`config.mk`:
```
export PLATFORM = asap7
export DESIGN_NAME = tty_console_flat
export DESIGN_NICKNAME = d
export VERILOG_FILES = /design/src/rtl/tty_console_if.sv /design/src/rtl/tty_console.sv /design/src/flat_wrapper.sv
export SDC_FILE = /design/constraint.sdc
export NUM_CORES = 1
export LEC_CHECK = 0
export ABC_AREA = 1
export BUFFER_PORTS_ARGS = -buffer_cell BUFx2_ASAP7_75t_R
export CAP_MARGIN = 30
export CORE_MARGIN = 1.2
export CORE_UTILIZATION = 41
export CORNER = TC
export CTS_CLUSTER_DIAMETER = 20
export DETAILED_ROUTE_END_ITERATION = 16
export PLACE_DENSITY = 0.67
export SYNTH_ARGS = -nofsm -noshare
export SYNTH_HDL_FRONTEND = slang
export SYNTH_SLANG_ARGS = --single-unit
```
`constraint.sdc`:
```
# times in ps, capacitances in fF
create_clock -name clk_25mhz -period 400 [get_ports clk_25mhz]
set_input_delay 80 -clock clk_25mhz [delete_from_list [all_inputs] [get_ports clk_25mhz]]
set_output_delay 80 -clock clk_25mhz [all_outputs]
set_load 1 [all_outputs]
```
`src/rtl/tty_console_if.sv`:
```
// Byte-stream handshake, video-memory write port and cursor/scroll status of tty_console.
interface tty_console_if #(
    parameter int unsigned COL_W = 5,
    parameter int unsigned ROW_W = 5
);
    logic                   tty_valid;
    logic [7:0]             tty_data;
    logic                   tty_ready;
    logic                   vm_we;
    logic [ROW_W+COL_W-1:0] vm_addr;
    logic [7:0]             vm_din;
    logic [ROW_W-1:0]       scroll_top;
    logic [ROW_W-1:0]       cur_row;
    logic [COL_W-1:0]       cur_col;

    modport master (
        output tty_valid, tty_data,
        input  tty_ready, vm_we, vm_addr, vm_din, scroll_top, cur_row, cur_col
    );

    modport slave (
        input  tty_valid, tty_data,
        output tty_ready, vm_we, vm_addr, vm_din, scroll_top, cur_row, cur_col
    );
endinterface

```
`src/rtl/tty_console.sv`:
```
// Text-terminal write engine: turns a byte stream into character-RAM writes with cursor, wrap and
// circular-offset scrolling. Define TTY_BACKSPACE_EN to give 8'h08 destructive-backspace meaning.
module tty_console #(
    parameter int unsigned COLS  = 32,
    parameter int unsigned ROWS  = 30,
    parameter int unsigned COL_W = 5,
    parameter int unsigned ROW_W = 5,
    parameter logic [7:0]  BLANK = 8'h20
) (
    input  logic         clk_25mhz,
    input  logic         rst,
    tty_console_if.slave bus
);
    localparam int unsigned ADDR_W = ROW_W + COL_W;
    localparam int unsigned SUM_W  = ROW_W + 1;

    localparam logic [COL_W-1:0] COL_LAST = COL_W'(COLS - 1);
    localparam logic [ROW_W-1:0] ROW_LAST = ROW_W'(ROWS - 1);
    localparam logic [SUM_W-1:0] ROWS_EXT = SUM_W'(ROWS);

    localparam logic [7:0] CH_CR = 8'h0D;
    localparam logic [7:0] CH_LF = 8'h0A;
`ifdef TTY_BACKSPACE_EN
    localparam logic [7:0] CH_BS = 8'h08;
`endif

    typedef enum logic [1:0] {
        S_INIT,
        S_IDLE,
        S_CLEAR
    } state_e;

    state_e              state_q,   state_d;
    logic                ready_q,   ready_d;
    logic                we_q,      we_d;
    logic [ADDR_W-1:0]   addr_q,    addr_d;
    logic [7:0]          din_q,     din_d;
    logic [ROW_W-1:0]    top_q,     top_d;
    logic [ROW_W-1:0]    row_q,     row_d;
    logic [COL_W-1:0]    col_q,     col_d;
    logic [ROW_W-1:0]    clr_row_q, clr_row_d;
    logic [COL_W-1:0]    clr_col_q, clr_col_d;

    logic                accept;
    logic                newline;
    logic                scroll;
    logic                char_wr;
    logic [SUM_W-1:0]    phys_sum;
    logic [ROW_W-1:0]    phys_row;
    logic [ROW_W-1:0]    top_inc;

    assign accept = bus.tty_valid && ready_q;

    // Cursor's physical row: modular add by compare/subtract so non-power-of-two ROWS wraps cleanly.
    assign phys_sum = SUM_W'(top_q) + SUM_W'(row_q);
    assign phys_row = (phys_sum >= ROWS_EXT) ? ROW_W'(phys_sum - ROWS_EXT) : ROW_W'(phys_sum);
    assign top_inc  = (top_q == ROW_LAST) ? '0 : top_q + ROW_W'(1);

`ifdef TTY_BACKSPACE_EN
    logic [COL_W-1:0] bs_col;
    assign bs_col = col_q - COL_W'(1);
`endif

    always_comb begin
        state_d   = state_q;
        ready_d   = 1'b0;
        we_d      = 1'b0;
        addr_d    = addr_q;
        din_d     = din_q;
        top_d     = top_q;
        row_d     = row_q;
        col_d     = col_q;
        clr_row_d = clr_row_q;
        clr_col_d = clr_col_q;
        newline   = 1'b0;
        scroll    = 1'b0;
        char_wr   = 1'b0;

        case (state_q)
            // INIT sweeps all rows row-major; CLEAR sweeps the single row held in clr_row_q.
            S_INIT, S_CLEAR: begin
                we_d   = 1'b1;
                addr_d = {clr_row_q, clr_col_q};
                din_d  = BLANK;
                if (clr_col_q == COL_LAST) begin
                    clr_col_d = '0;
                    if (state_q == S_CLEAR || clr_row_q == ROW_LAST) begin
                        clr_row_d = '0;
                        state_d   = S_IDLE;
                    end else begin
                        clr_row_d = clr_row_q + ROW_W'(1);
                    end
                end else begin
                    clr_col_d = clr_col_q + COL_W'(1);
                end
            end

            S_IDLE: begin
                if (accept) begin
                    case (bus.tty_data)
                        CH_CR: col_d = '0;
                        CH_LF: begin
                            col_d   = '0;
                            newline = 1'b1;
                        end
`ifdef TTY_BACKSPACE_EN
                        CH_BS: begin
                            if (col_q != '0) begin
                                col_d  = bs_col;
                                we_d   = 1'b1;
                                addr_d = {phys_row, bs_col};
                                din_d  = BLANK;
                            end
                        end
`endif
                        default: begin
                            char_wr = 1'b1;
                            we_d    = 1'b1;
                            addr_d  = {phys_row, col_q};
                            din_d   = bus.tty_data;
                            if (col_q == COL_LAST) begin
                                col_d   = '0;
                                newline = 1'b1;
                            end else begin
                                col_d = col_q + COL_W'(1);
                            end
                        end
                    endcase

                    // Bottom-row newline: old top row becomes the new bottom row and is blanked.
                    if (newline) begin
                        if (row_q != ROW_LAST) begin
                            row_d = row_q + ROW_W'(1);
                        end else begin
                            scroll    = 1'b1;
                            top_d     = top_inc;
                            clr_row_d = top_q;
                            clr_col_d = '0;
                            state_d   = S_CLEAR;
                            if (!char_wr) begin
                                we_d   = 1'b1;
                                addr_d = {top_q, COL_W'(0)};
                                din_d  = BLANK;
                                if (COL_LAST == '0) begin
                                    state_d = S_IDLE;
                                end else begin
                                    clr_col_d = COL_W'(1);
                                end
                            end
                        end
                    end
                end
            end

            default: state_d = S_INIT;
        endcase

        // Ready only after a full cycle back in IDLE, so it trails the last sweep write by one.
        ready_d = (state_d == S_IDLE) && (state_q == S_IDLE) && !scroll;
    end

    always_ff @(posedge clk_25mhz) begin
        if (rst) begin
            state_q   <= S_INIT;
            ready_q   <= 1'b0;
            we_q      <= 1'b0;
            addr_q    <= '0;
            din_q     <= BLANK;
            top_q     <= '0;
            row_q     <= '0;
            col_q     <= '0;
            clr_row_q <= '0;
            clr_col_q <= '0;
        end else begin
            state_q   <= state_d;
            ready_q   <= ready_d;
            we_q      <= we_d;
            addr_q    <= addr_d;
            din_q     <= din_d;
            top_q     <= top_d;
            row_q     <= row_d;
            col_q     <= col_d;
            clr_row_q <= clr_row_d;
            clr_col_q <= clr_col_d;
        end
    end

    assign bus.tty_ready  = ready_q;
    assign bus.vm_we      = we_q;
    assign bus.vm_addr    = addr_q;
    assign bus.vm_din     = din_q;
    assign bus.scroll_top = top_q;
    assign bus.cur_row    = row_q;
    assign bus.cur_col    = col_q;
endmodule

```
`src/flat_wrapper.sv`:
```
// flat-port wrapper written by rule: the top's interface ports become plain ports
module tty_console_flat 
#(
    parameter int unsigned COLS  = 32,
    parameter int unsigned ROWS  = 30,
    parameter int unsigned COL_W = 5,
    parameter int unsigned ROW_W = 5,
    parameter logic [7:0]  BLANK = 8'h20
)
  (clk_25mhz, rst, bus_tty_valid, bus_tty_data, bus_tty_ready, bus_vm_we, bus_vm_addr, bus_vm_din, bus_scroll_top, bus_cur_row, bus_cur_col);
  tty_console_if #(.COL_W(COL_W), .ROW_W(ROW_W)) bus_i ();
  input  logic clk_25mhz;
  input  logic rst;
  input wire logic [$bits(bus_i.tty_valid)-1:0] bus_tty_valid;
  input wire logic [$bits(bus_i.tty_data)-1:0] bus_tty_data;
  output wire logic [$bits(bus_i.tty_ready)-1:0] bus_tty_ready;
  output wire logic [$bits(bus_i.vm_we)-1:0] bus_vm_we;
  output wire logic [$bits(bus_i.vm_addr)-1:0] bus_vm_addr;
  output wire logic [$bits(bus_i.vm_din)-1:0] bus_vm_din;
  output wire logic [$bits(bus_i.scroll_top)-1:0] bus_scroll_top;
  output wire logic [$bits(bus_i.cur_row)-1:0] bus_cur_row;
  output wire logic [$bits(bus_i.cur_col)-1:0] bus_cur_col;
  assign bus_i.tty_valid = bus_tty_valid;
  assign bus_i.tty_data = bus_tty_data;
  assign bus_tty_ready = bus_i.tty_ready;
  assign bus_vm_we = bus_i.vm_we;
  assign bus_vm_addr = bus_i.vm_addr;
  assign bus_vm_din = bus_i.vm_din;
  assign bus_scroll_top = bus_i.scroll_top;
  assign bus_cur_row = bus_i.cur_row;
  assign bus_cur_col = bus_i.cur_col;
  tty_console #(.COLS(COLS), .ROWS(ROWS), .COL_W(COL_W), .ROW_W(ROW_W), .BLANK(BLANK)) u_core (.clk_25mhz(clk_25mhz), .rst(rst), .bus(bus_i));
endmodule
```
==> metrics.txt, run 1 <==
layout cell share with drive strength beyond 1=28.3%; critical-path cell list=NOR2x2 -> AND4x2 -> INVx3 -> NOR2x2 -> NOR2x2 -> AO21x2 -> AO22x1 -> NAND2x1; post-synth top area share=29.6%; diode count=0; number of distinct library cells after synthesis=37; Worst R2R Path Depth=8; total number of vias=3450; Setup TNS=0 ps; Die ar.=170 µm²; Non-Filler Instances=524; switch share=23.6%; post-CTS setup buffers=0; post-CTS sizing=0; CP Data Required Time=444 ps; leading area contributor after synthesis=DFFHQNx1; DRT iter0 DRCs=54; Worst R2R Start=u_core.bus.cur_row[2]; TritonCTS clock tree=built; Yosys reg bits=47; most frequent cell after synthesis=INVx1; area of the multi-input gates=27.9 µm²; CTS Hold Bufs=0; Syn Std Cell Area=46.2 µm²; Die Span Y=13.0 µm; final hold viol count=0; Port Buf Inserts=45; worst IR drop on VDD=2.02 mV; FF+latch area=13.7 µm²; Hold Slack=41.5 ps; Clock power frac=37.6%; Logic pwr share=5.9%; number of warnings issued by yosys=1; largest net degree at the start of global routing=16; Critical Path AT=376 ps; Slew @ Worst Pin=84.4 ps; Power Dens Cells=4720 mW/mm²; WS Path Type=reg -> reg; WP depth=8; CP peak stage delay=91 ps; clock sink count=47; clock root buffer=BUFx2; total global-route track usage=6.78%; CTS max path bufs=2; Reg2Reg Capture Point=u_core.bus.vm_din[5]; internal power=0.000189 W; Fillers=596; CTS buffer count=5; ys flop type=DFFHQNx1; Psw=0.0000584 W; DRT antenna net count=0; vias in the first global route=3187; crit path launch type=register; Final GP Congestion=0.547; Pre-antenna DRT Iters=2; first-pass GRT wire length=1510 µm; DP HPWL=736 µm; area grow syn2layout=13.3%; wire per inst=1.75 µm; Reg power frac=56.5%; status=finished, final reports clean; Final period util=83.0%; Setup violations, final=0; H-tree Lvls=2; Hold Path Class=in -> reg; clock-pin slew on the worst setup and hold paths=47 ps; worst-path cell with the longest stage delay=DFFHQNx1; Max Cap Viol=0; Crit. End Element=register; core area=108 µm²; placed cell count=516; CP Capture Point=u_core.bus.vm_din[5]; Worst Skew=6.75 ps; die width=13.0 µm; top cells by count, synth=INVx1, DFFHQNx1, NAND2x1, AOI21x1, NOR2x1; DR DRC count=0; synthesized net count=412; # IOs=46; Critical Path Start=u_core.bus.cur_row[2]; max-slew violations=0; headroom to the max-slew limit=73.6%; Initial Utilization=42.8%; Synth Instances=400; delay-heaviest family, CP=simple AND/OR/NAND/NOR gates; gr ovfl total=0; min Tclk post-route=332 ps; Setup WS post-layout=67.9 ps; Seq/Total Area, Yosys=29.6%; CP max FO=14; P_leak=51.4 nW; FP Rows=38; post-synthesis average cell area=0.116 µm²; Util after Layout=48.5%; Worst path most repeated cell=NOR2x2; Vias per Instance=6.58; flop2flop setup slack=68 ps; Crit path buffers/inverters=1; Nets=459; Post-Place Setup Slack=52.3 ps; final WL=919 µm; unrepaired setup endpoints after global routing=false; maximum operating frequency=3.01 GHz; largest cells by area after synthesis=DFFHQNx1, AOI21x1, NAND2x1, NOR2x1, INVx1; async set-reset flop share out of synthesis=0%; clock latency on the worst-skew pair=59 ps
-- state kept, by name, summed over array words and instances, names as in the netlist --
signal	flops
u_core.state_q	2
u_core.bus.tty_ready	1
u_core.clr_col_q	5
u_core.bus.scroll_top	5
u_core.bus.cur_row	5
u_core.bus.cur_col	5
u_core.bus.vm_we	1
u_core.bus.vm_din	8
u_core.clr_row_q	5
u_core.bus.vm_addr	10
-- cell families after synthesis --
group	synth area share, %
buffers and inverters	10.1
DFF	29.6
xor gates and xnor gates	3.81
AOI/OAI and AO/OA	28.2
and+or+nand+nor	27.8
adders and majority gates	0.441
-- worst reg2reg max path, stage delays in order (launching register included) --
cell and delay, ps:
DFFHQNx1 91, NOR2x2 28, AND4x2 49, INVx3 16, NOR2x2 18, NOR2x2 18, AO21x2 47, AO22x1 40
NAND2x1 11
-- cell type report --
class / count / share of cell area (%)
Tap cell: 76 / 4.23
Timing Repair Buffer: 56 / 8.10
Clock buffer: 7 / 1.75
Clock inverter: 1 / 0.195
Multi-Input combinational cell: 265 / 53.2
Sequential cell: 47 / 26.2
Inverter: 72 / 6.32
-- cells in the final DEF, fill, tap and decap left out, drive strengths merged --
cell     n
AND2    23
AND3    22
AND4     1
AND5     1
AO21    26
AO22     2
AO221    2
AO32     4
AOI21   34
AOI211   1
AOI22    5
AOI221   3
BUF     63
DFFHQN  47
FA       1
INV     73
NAND2   40
NAND3    3
NOR2    37
NOR3     2
OA21    14
OA211    1
OAI21   22
OAI22    1
OR3      7
OR4      2
XNOR2    1
XOR2    10
-- power by group through the flow --
stage | Sequential [W] | Combinational, W | Clock, W
5_1_grt | 0.000140 | 0.0000154 | 0.0000976
3_3_place_gp | 0.000146 | 0.0000145 | 0
6_report | 0.000140 | 0.0000145 | 0.0000930
2_1_floorplan | 0.000146 | 0.0000102 | 0
4_1_cts | 0.000140 | 0.0000147 | 0.0000932
3_5_place_dp | 0.000146 | 0.0000146 | 0
-- routing by layer --
layer  vias to the layer above  GRT usage [%]  wire length, µm
M1                        1389              -                -
M2                        1893           16.6              398
M3                         154           13.2              425
M4                          14           2.07               85
M5                           0           1.06                9
M6                           0              0                0
M7                           -              0                0
-- metrics by stage --
stage	total power, W	instance area [µm²]
2_1_floorplan	0.000156	46.2
6_report	0.000247	52.4
5_1_grt	0.000253	52.4
3_3_place_gp	0.000161	51.4
4_1_cts	0.000248	52.4
3_5_place_dp	0.000161	51.4
-- worst min-delay path by stage --
stage,from,end,slack [ps],cells past startpoint
after detailed placement,u_core.bus.cur_col[4],u_core.bus.cur_col[4],61,1
final,rst,u_core.bus.scroll_top[3],42,2
after CTS,rst,u_core.bus.scroll_top[3],42,2
after global routing,rst,u_core.bus.scroll_top[3],41,2
after global placement,u_core.clr_col_q[4],u_core.clr_col_q[4],60,1
after floorplan,u_core.clr_col_q[4],u_core.clr_col_q[4],57,1
Power figures use the tool's default switching activity.
==> run 2, diff against run 1 <==
--- a/config.mk
+++ b/config.mk
@@ -5,7 +5,7 @@
 export SDC_FILE = /design/constraint.sdc
 export NUM_CORES = 1
 export LEC_CHECK = 0
-export ABC_AREA = 1
+export ABC_AREA = 0
 export BUFFER_PORTS_ARGS = -buffer_cell BUFx2_ASAP7_75t_R
 export CAP_MARGIN = 30
 export CORE_MARGIN = 1.2
==> constraint.sdc (replaced) <==
# times in ps, capacitances in fF
create_clock -name clk_25mhz -period 320 [get_ports clk_25mhz]
set_input_delay 64 -clock clk_25mhz [delete_from_list [all_inputs] [get_ports clk_25mhz]]
set_output_delay 64 -clock clk_25mhz [all_outputs]
set_load 1 [all_outputs]
==> run 2 against run 1 <==
Compared with the run above:
- the flow now finishes with violations (negative setup slack)
- wire length is 4.4% lower
- clock skew is 1.2 ps lower
- first-iteration DRC count is 61% higher
- global-route usage is 0.22 points higher
- non-clock buffer count is 39 higher
- via count is 4.4% lower
- final cell count is 5.9% lower
- worst hold slack worse by 23 ps
- fmax is 3.6% higher
==> metrics.txt, run 2 <==
number of warnings issued by yosys=1 (unchanged); CP peak stage delay=78 ps (-13 ps); post-synth top area share=32.8% (+3.2 points); Simple-Gate Fraction of Synth Area=24.2% (-3.7 points); DR DRC count=0 (unchanged); min Tclk post-route=321 ps (-11.5 ps); final WL=879 µm (-4.4%); die width=12.5 µm (-4.1%); max-slew violations=0 (unchanged); diode count=0 (unchanged); area grow syn2layout=22.1%; Slew @ Worst Pin=84.9 ps (+0.508 ps); Pre-antenna DRT Iters=2 (unchanged); clock latency on the worst-skew pair=57 ps (-2 ps); Setup WS post-layout=-0.529 ps (-68.5 ps); leading area contributor after synthesis=DFFHQNx1; clock-pin slew on the worst setup and hold paths=44 ps (-3 ps); post-route cell area=50.9 µm² (-2.8%); WS Path Type=reg -> reg; PnR Total Power=0.000295 W (+19%); failing checks=negative setup slack; core area=97.6 µm² (-9.6%); adder-cell share of the synthesized area=1.43% (+0.99 points); largest family of logic cells by synthesized area=compound AO/OA/AOI/OAI gates; post-synthesis average cell area=0.122 µm² (+5.5%); Initial Utilization=42.7% (-0.065 points); wire per inst=1.78 µm (+1.7%); Post-DP Area=49.0 µm² (-4.5%); FP Rows=36 (-5.3%); Final period util=100% (+17 points); flop2flop setup slack=-0.5 ps (-68 ps); layout cell share with drive strength beyond 1=43.7% (+15 points); Die ar.=156 µm² (-8.0%); worst IR drop on VDD=2.40 mV (+19%); most frequent cells in the layout=BUFx2, INVx1, BUFx3, DFFHQNx1; unrepaired setup endpoints after global routing=true; top cells by count, synth=INVx1, DFFHQNx1, AND3x1, AO21x1, OA21x2; xor/xnor share of the synthesized area=5.00% (+1.2 points); status=complete, but fails checks; H-tree Lvls=2 (unchanged); Seq/Total Area, Yosys=32.8% (+3.2 points); P_leak=55.9 nW (+8.9%); number of distinct library cells after synthesis=37 (unchanged); maximum operating frequency=3.12 GHz (+3.6%); crit path launch type=register; Nets=433 (-5.7%); Port Buf Inserts=45 (unchanged); headroom to the max-slew limit=73.5% (-0.16 points); CTS max path bufs=2 (unchanged); largest net degree at the start of global routing=17 (+1); CP max FO=5 (-9); CP Data Required Time=363 ps (-81 ps); DRT iter0 DRCs=87 (+61%); # IOs=46 (unchanged); Hold Path Class=in -> reg; clock sink count=47 (unchanged); Worst path most repeated cell=OA211x2; Yosys reg bits=47 (unchanged); Hold Slack=18.3 ps (-23.3 ps); Die Span Y=12.5 µm (-4.1%); async set-reset flop share out of synthesis=0% (unchanged); most frequent cell after synthesis=INVx1; Vias per Instance=6.69 (+1.6%); commonest non-fill, non-tap cell in the layout=BUFx2; first-pass GRT wire length=1420 µm (-6.1%); DP HPWL=680 µm (-7.6%); synthesized net count=354 (-14%); Crit path buffers/inverters=0 (-1); Compound-Gate Fraction of Synth Area=26.4% (-1.8 points); largest cells by area after synthesis=DFFHQNx1, INVx1, OA21x2, XNOR2x2, AND3x1; Synth Instances=342 (-14%); Critical Path AT=363 ps (-13 ps); Power Dens Cells=5790 mW/mm² (+23%); clock root buffer=BUFx2; vias in the first global route=3046 (-4.4%); Largest register FFs=10 (unchanged); Syn Std Cell Area=41.7 µm² (-9.8%); total number of vias=3299 (-4.4%); TritonCTS clock tree=built; DRT antenna net count=0 (unchanged); Final GP Congestion=0.559 (+2.2%); critical-path cell list=OA211x2 -> OR3x1 -> MAJx2 -> OA21x2 -> OR4x1 -> OA211x2 -> AOI211x1; Setup violations, final=1 (+1); final hold viol count=0 (unchanged); Worst Skew=5.53 ps (-1.22 ps); CTS buffer count=5 (unchanged); ys flop type=DFFHQNx1; delay-heaviest family, CP=compound AO/OA/AOI/OAI gates; total global-route track usage=7.01% (+0.22 points); Max Cap Viol=0 (unchanged); gr ovfl total=0 (unchanged); worst-path cell with the longest stage delay=DFFHQNx1; Crit. End Element=register
## run 2: path summary, 6_finish.rpt
path                         startpoint                    end  depth (start not counted)
hold reg to reg    u_core.bus.vm_din[5]   u_core.bus.vm_din[5]                          1
hold / removal          bus_tty_data[5]   u_core.bus.vm_din[5]                          3
setup / recovery  u_core.bus.cur_row[1]  u_core.bus.vm_addr[8]                          7
setup reg to reg  u_core.bus.cur_row[1]  u_core.bus.vm_addr[8]                          7
## run 2: where the power goes
part           internal [W]  leakage, nW  switching (W)
sequential         0.000174         10.4    0.000000950
clock             0.0000483         1.13      0.0000576
combinational    0.00000668         44.4     0.00000779
total              0.000229         55.9      0.0000664
## run 2: area by class of cell
cell class	count	area, µm²
inverter	53	2.43
fill	552	46.7
sequential	47	13.7
multi-input combinational	219	23.9
clock buffer	6	0.802
clock inverter	1	0.0729
tap	72	2.10
timing repair buffer	95	7.89
## run 2: logic make-up (layout without fill, tap and decap cells)
| kind of cell | Yosys count | count (layout) |
|---|---|---|
| DFF | 47 | 47 |
| and+or+nand+nor | 109 | 109 |
| buffers and inverters | 76 | 155 |
| adders and majority gates | 4 | 4 |
| AOI/OAI and AO/OA | 93 | 93 |
| xor gates and xnor gates | 13 | 13 |
## run 2: per-stage QoR
| step | setup TNS (ps) | utilization (%) | std cells | setup slack (ps) |
|---|---|---|---|---|
| after floorplan | -46.1 | - | 342 | -18.1 |
| after global placement | -479 | 50.2 | 476 | -24.7 |
| after detailed placement | -537 | 50.2 | 476 | -26.7 |
| after CTS | -0.260 | 51.4 | 486 | -0.260 |
| after global routing | -36.0 | 52.2 | 493 | -7.67 |
| final | -0.529 | 52.2 | 493 | -0.529 |
## run 2: routing by layer
| layer | track usage (%) | wire length [µm] | vias to the layer above |
|---|---|---|---|
| M1 | - | - | 1349 |
| M2 | 16.8 | 363 | 1756 |
| M3 | 13.2 | 404 | 164 |
| M4 | 2.16 | 80 | 30 |
| M5 | 1.88 | 31 | 0 |
| M6 | 0 | 0 | 0 |
| M7 | 0 | 0 | - |
## run 2: timing repair
action,CTS,global route
endpoints found under the setup margin,6,8
hold buffers,0,0
setup buffers,3,7
pin swaps,13,11
resized for setup,3,3
## run 2: worst min-delay path, stage by stage
cell     delay (ps)
BUFx2            16
INVx1             9
AOI22x1           9
==> run 3, diff against run 2 <==
--- a/config.mk
+++ b/config.mk
@@ -14,6 +14,7 @@
 export CTS_CLUSTER_DIAMETER = 20
 export DETAILED_ROUTE_END_ITERATION = 16
 export PLACE_DENSITY = 0.67
+export REMOVE_ABC_BUFFERS = 1
 export SYNTH_ARGS = -nofsm -noshare
 export SYNTH_HDL_FRONTEND = slang
 export SYNTH_SLANG_ARGS = --single-unit
==> run 3 against run 2 <==
Compared with the run above:
- the run still ends with negative setup slack unresolved
- critical path depth grew 1
- worst setup slack worse by 1.9 ps
- sequential share of layout area grew 0.53 points
- via count hardly changed
- die area did not move
- non-clock buffer count shrank 8
- wire length up 0.68%
- first-iteration DRC count decreased by 11%
- register-to-register slack worse by 2 ps
- design area fell by 1.9%
==> metrics.txt, run 3 (synthesis results as in run 2) <==
status=complete, but fails checks; failing checks=negative setup slack; CTS buffer count=5 (unchanged); Critical Path Start=u_core.bus.cur_row[0]; Crit. End Element=register; vias in the first global route=3034 (-0.39%); final WL=885 µm (+0.68%); largest net degree at the start of global routing=17 (unchanged); TritonCTS clock tree=built; Worst path most repeated cell=MAJx2; CTS Hold Bufs=0 (unchanged); Max Cap Viol=0 (unchanged); Worst R2R Start=u_core.bus.cur_row[0]; Worst Skew=6.39 ps (+0.864 ps); layout cell share with drive strength beyond 1=42.5% (-1.2 points); FF+latch area=13.7 µm² (unchanged); Crit path buffers/inverters=0 (unchanged); Critical Path AT=364 ps (about the same); clock latency on the worst-skew pair=59 ps (about the same); # IOs=46 (unchanged); Power Dens Cells=5520 mW/mm² (-4.7%); Final period util=101% (+0.60 points); Reg2Reg Capture Point=u_core.bus.vm_addr[8]; Setup TNS=-2.45 ps (-1.92 ps); Util after Layout=51.2% (-1.0 points); CP Data Required Time=362 ps (about the same); crit path launch type=register; flop2flop setup slack=-2 ps (-2 ps); Vias per Instance=6.79 (+1.4%); Nets=425 (-1.8%); Initial Utilization=42.7% (unchanged); total global-route track usage=6.95% (-0.054 points); max-slew violations=0 (unchanged); die width=12.5 µm (unchanged); Final GP Congestion=0.565 (+1.0%); Worst R2R Path Depth=8 (+1); worst IR drop on VDD=2.12 mV (-12%); first-pass GRT wire length=1420 µm (+0.21%); Setup WS post-layout=-2.45 ps (-1.92 ps); min Tclk post-route=322 ps (+1.92 ps); Die ar.=156 µm² (unchanged); DRT iter0 DRCs=77 (-11%); clock root buffer=BUFx2; post-route cell area=50.0 µm² (-1.9%); clock-pin slew on the worst setup and hold paths=46 ps (+2 ps); area grow syn2layout=19.7%; Port Buf Inserts=45 (unchanged); DR DRC count=0 (unchanged); headroom to the max-slew limit=72.8% (-0.72 points); clock sink count=47 (unchanged); P_leak=53.3 nW (-4.6%); Setup violations, final=1 (unchanged); final hold viol count=0 (unchanged); CTS max path bufs=2 (unchanged); Post-Place Setup Slack=-30.0 ps (-3.36 ps); Post-DP Area=48.8 µm² (-0.54%); most frequent cells in the layout=INVx1, BUFx2, DFFHQNx1; Die Span Y=12.5 µm (unchanged); diode count=0 (unchanged); unrepaired setup endpoints after global routing=true; DRT antenna net count=0 (unchanged); worst-path cell with the longest stage delay=DFFHQNx1; Fillers=503 (-8.9%); WP depth=8 (+1); Slew @ Worst Pin=87.2 ps (+2.29 ps); wire per inst=1.82 µm (+2.1%); delay-heaviest family, CP=adder cells; gr ovfl total=0 (unchanged); DP HPWL=676 µm (-0.66%); Pre-antenna DRT Iters=3 (+1); Hold Path Class=in -> reg; critical-path cell list=OR2x2 -> FAx1 -> MAJx2 -> MAJx2 -> XNOR2x2 -> OR4x1 -> OA211x2 -> AOI211x1; WS Path Type=reg -> reg; CP max FO=2 (-3); H-tree Lvls=2 (unchanged); maximum operating frequency=3.10 GHz (-0.59%); area of the multi-input gates=24.0 µm² (+0.43%); core area=97.6 µm² (unchanged); CP peak stage delay=62 ps (-15 ps); FP Rows=36 (unchanged); total number of vias=3298 (-0.030%); CP Capture Point=u_core.bus.vm_addr[8]; Hold Slack=20.1 ps (+1.81 ps); Largest register FFs=10 (unchanged)
## run 3: changes by cell type in the layout (fill, tap and decap cells not counted), sizes merged
cell	change
BUF	-8
INV	+1
## run 3: tightest hold or removal path, delay by kind of cell
family	cells	cell delay [ps]
buffers and inverters	2	25
AOI/OAI and AO/OA	1	9
## run 3: cell type report
class	instances	area share (%)
Multi-Input combinational cell	219	48.1
Sequential cell	47	27.5
Timing Repair Buffer	87	14.2
Inverter	53	4.73
Tap cell	72	4.20
Clock buffer	6	0.963
Clock inverter	2	0.379
## run 3: worst min path at each step
| stage | start | to | slack, ps | cells past startpoint |
|---|---|---|---|---|
| global placement | u_core.bus.vm_din[5] | u_core.bus.vm_din[5] | 55 | 1 |
| floorplan | u_core.bus.vm_din[5] | u_core.bus.vm_din[5] | 53 | 1 |
| detailed placement | u_core.bus.vm_din[5] | u_core.bus.vm_din[5] | 56 | 1 |
| finish | bus_tty_data[5] | u_core.bus.vm_din[5] | 20 | 3 |
| global route | bus_tty_data[5] | u_core.bus.vm_din[5] | 17 | 3 |
| CTS | bus_tty_data[5] | u_core.bus.vm_din[5] | 19 | 3 |
## run 3: power breakdown
| part | switching, W | internal (W) | total [W] |
|---|---|---|---|
| sequential | 0.000000911 | 0.000174 | 0.000174 |
| combinational | 0.00000790 | 0.00000664 | 0.0000146 |
| clock | 0.0000613 | 0.0000254 | 0.0000867 |
## run 3: metal layers
layer | wire (µm) | track usage [%] | up-vias
M3 | 414 | 14.2 | 179
M6 | 0 | 0 | 0
M5 | 13 | 0.967 | 0
M1 | - | - | 1334
M7 | 0 | 0 | -
M2 | 362 | 16.2 | 1768
M4 | 95 | 2.14 | 17
## run 3: what timing repair did
item,CTS,global route
setup buffers,2,1
setup endpoints to repair,5,8
resized for setup,1,4
hold endpoints to repair,0,0
pin swaps,10,9
## run 3: per-stage QoR
| step | total power, W | instances |
|---|---|---|
| 6_report | 0.000276 | 486 |
| 5_1_grt | 0.000283 | 486 |
| 4_1_cts | 0.000277 | 485 |
| 3_5_place_dp | 0.000197 | 475 |
| 3_3_place_gp | 0.000197 | 475 |
| 2_1_floorplan | 0.000190 | 319 |
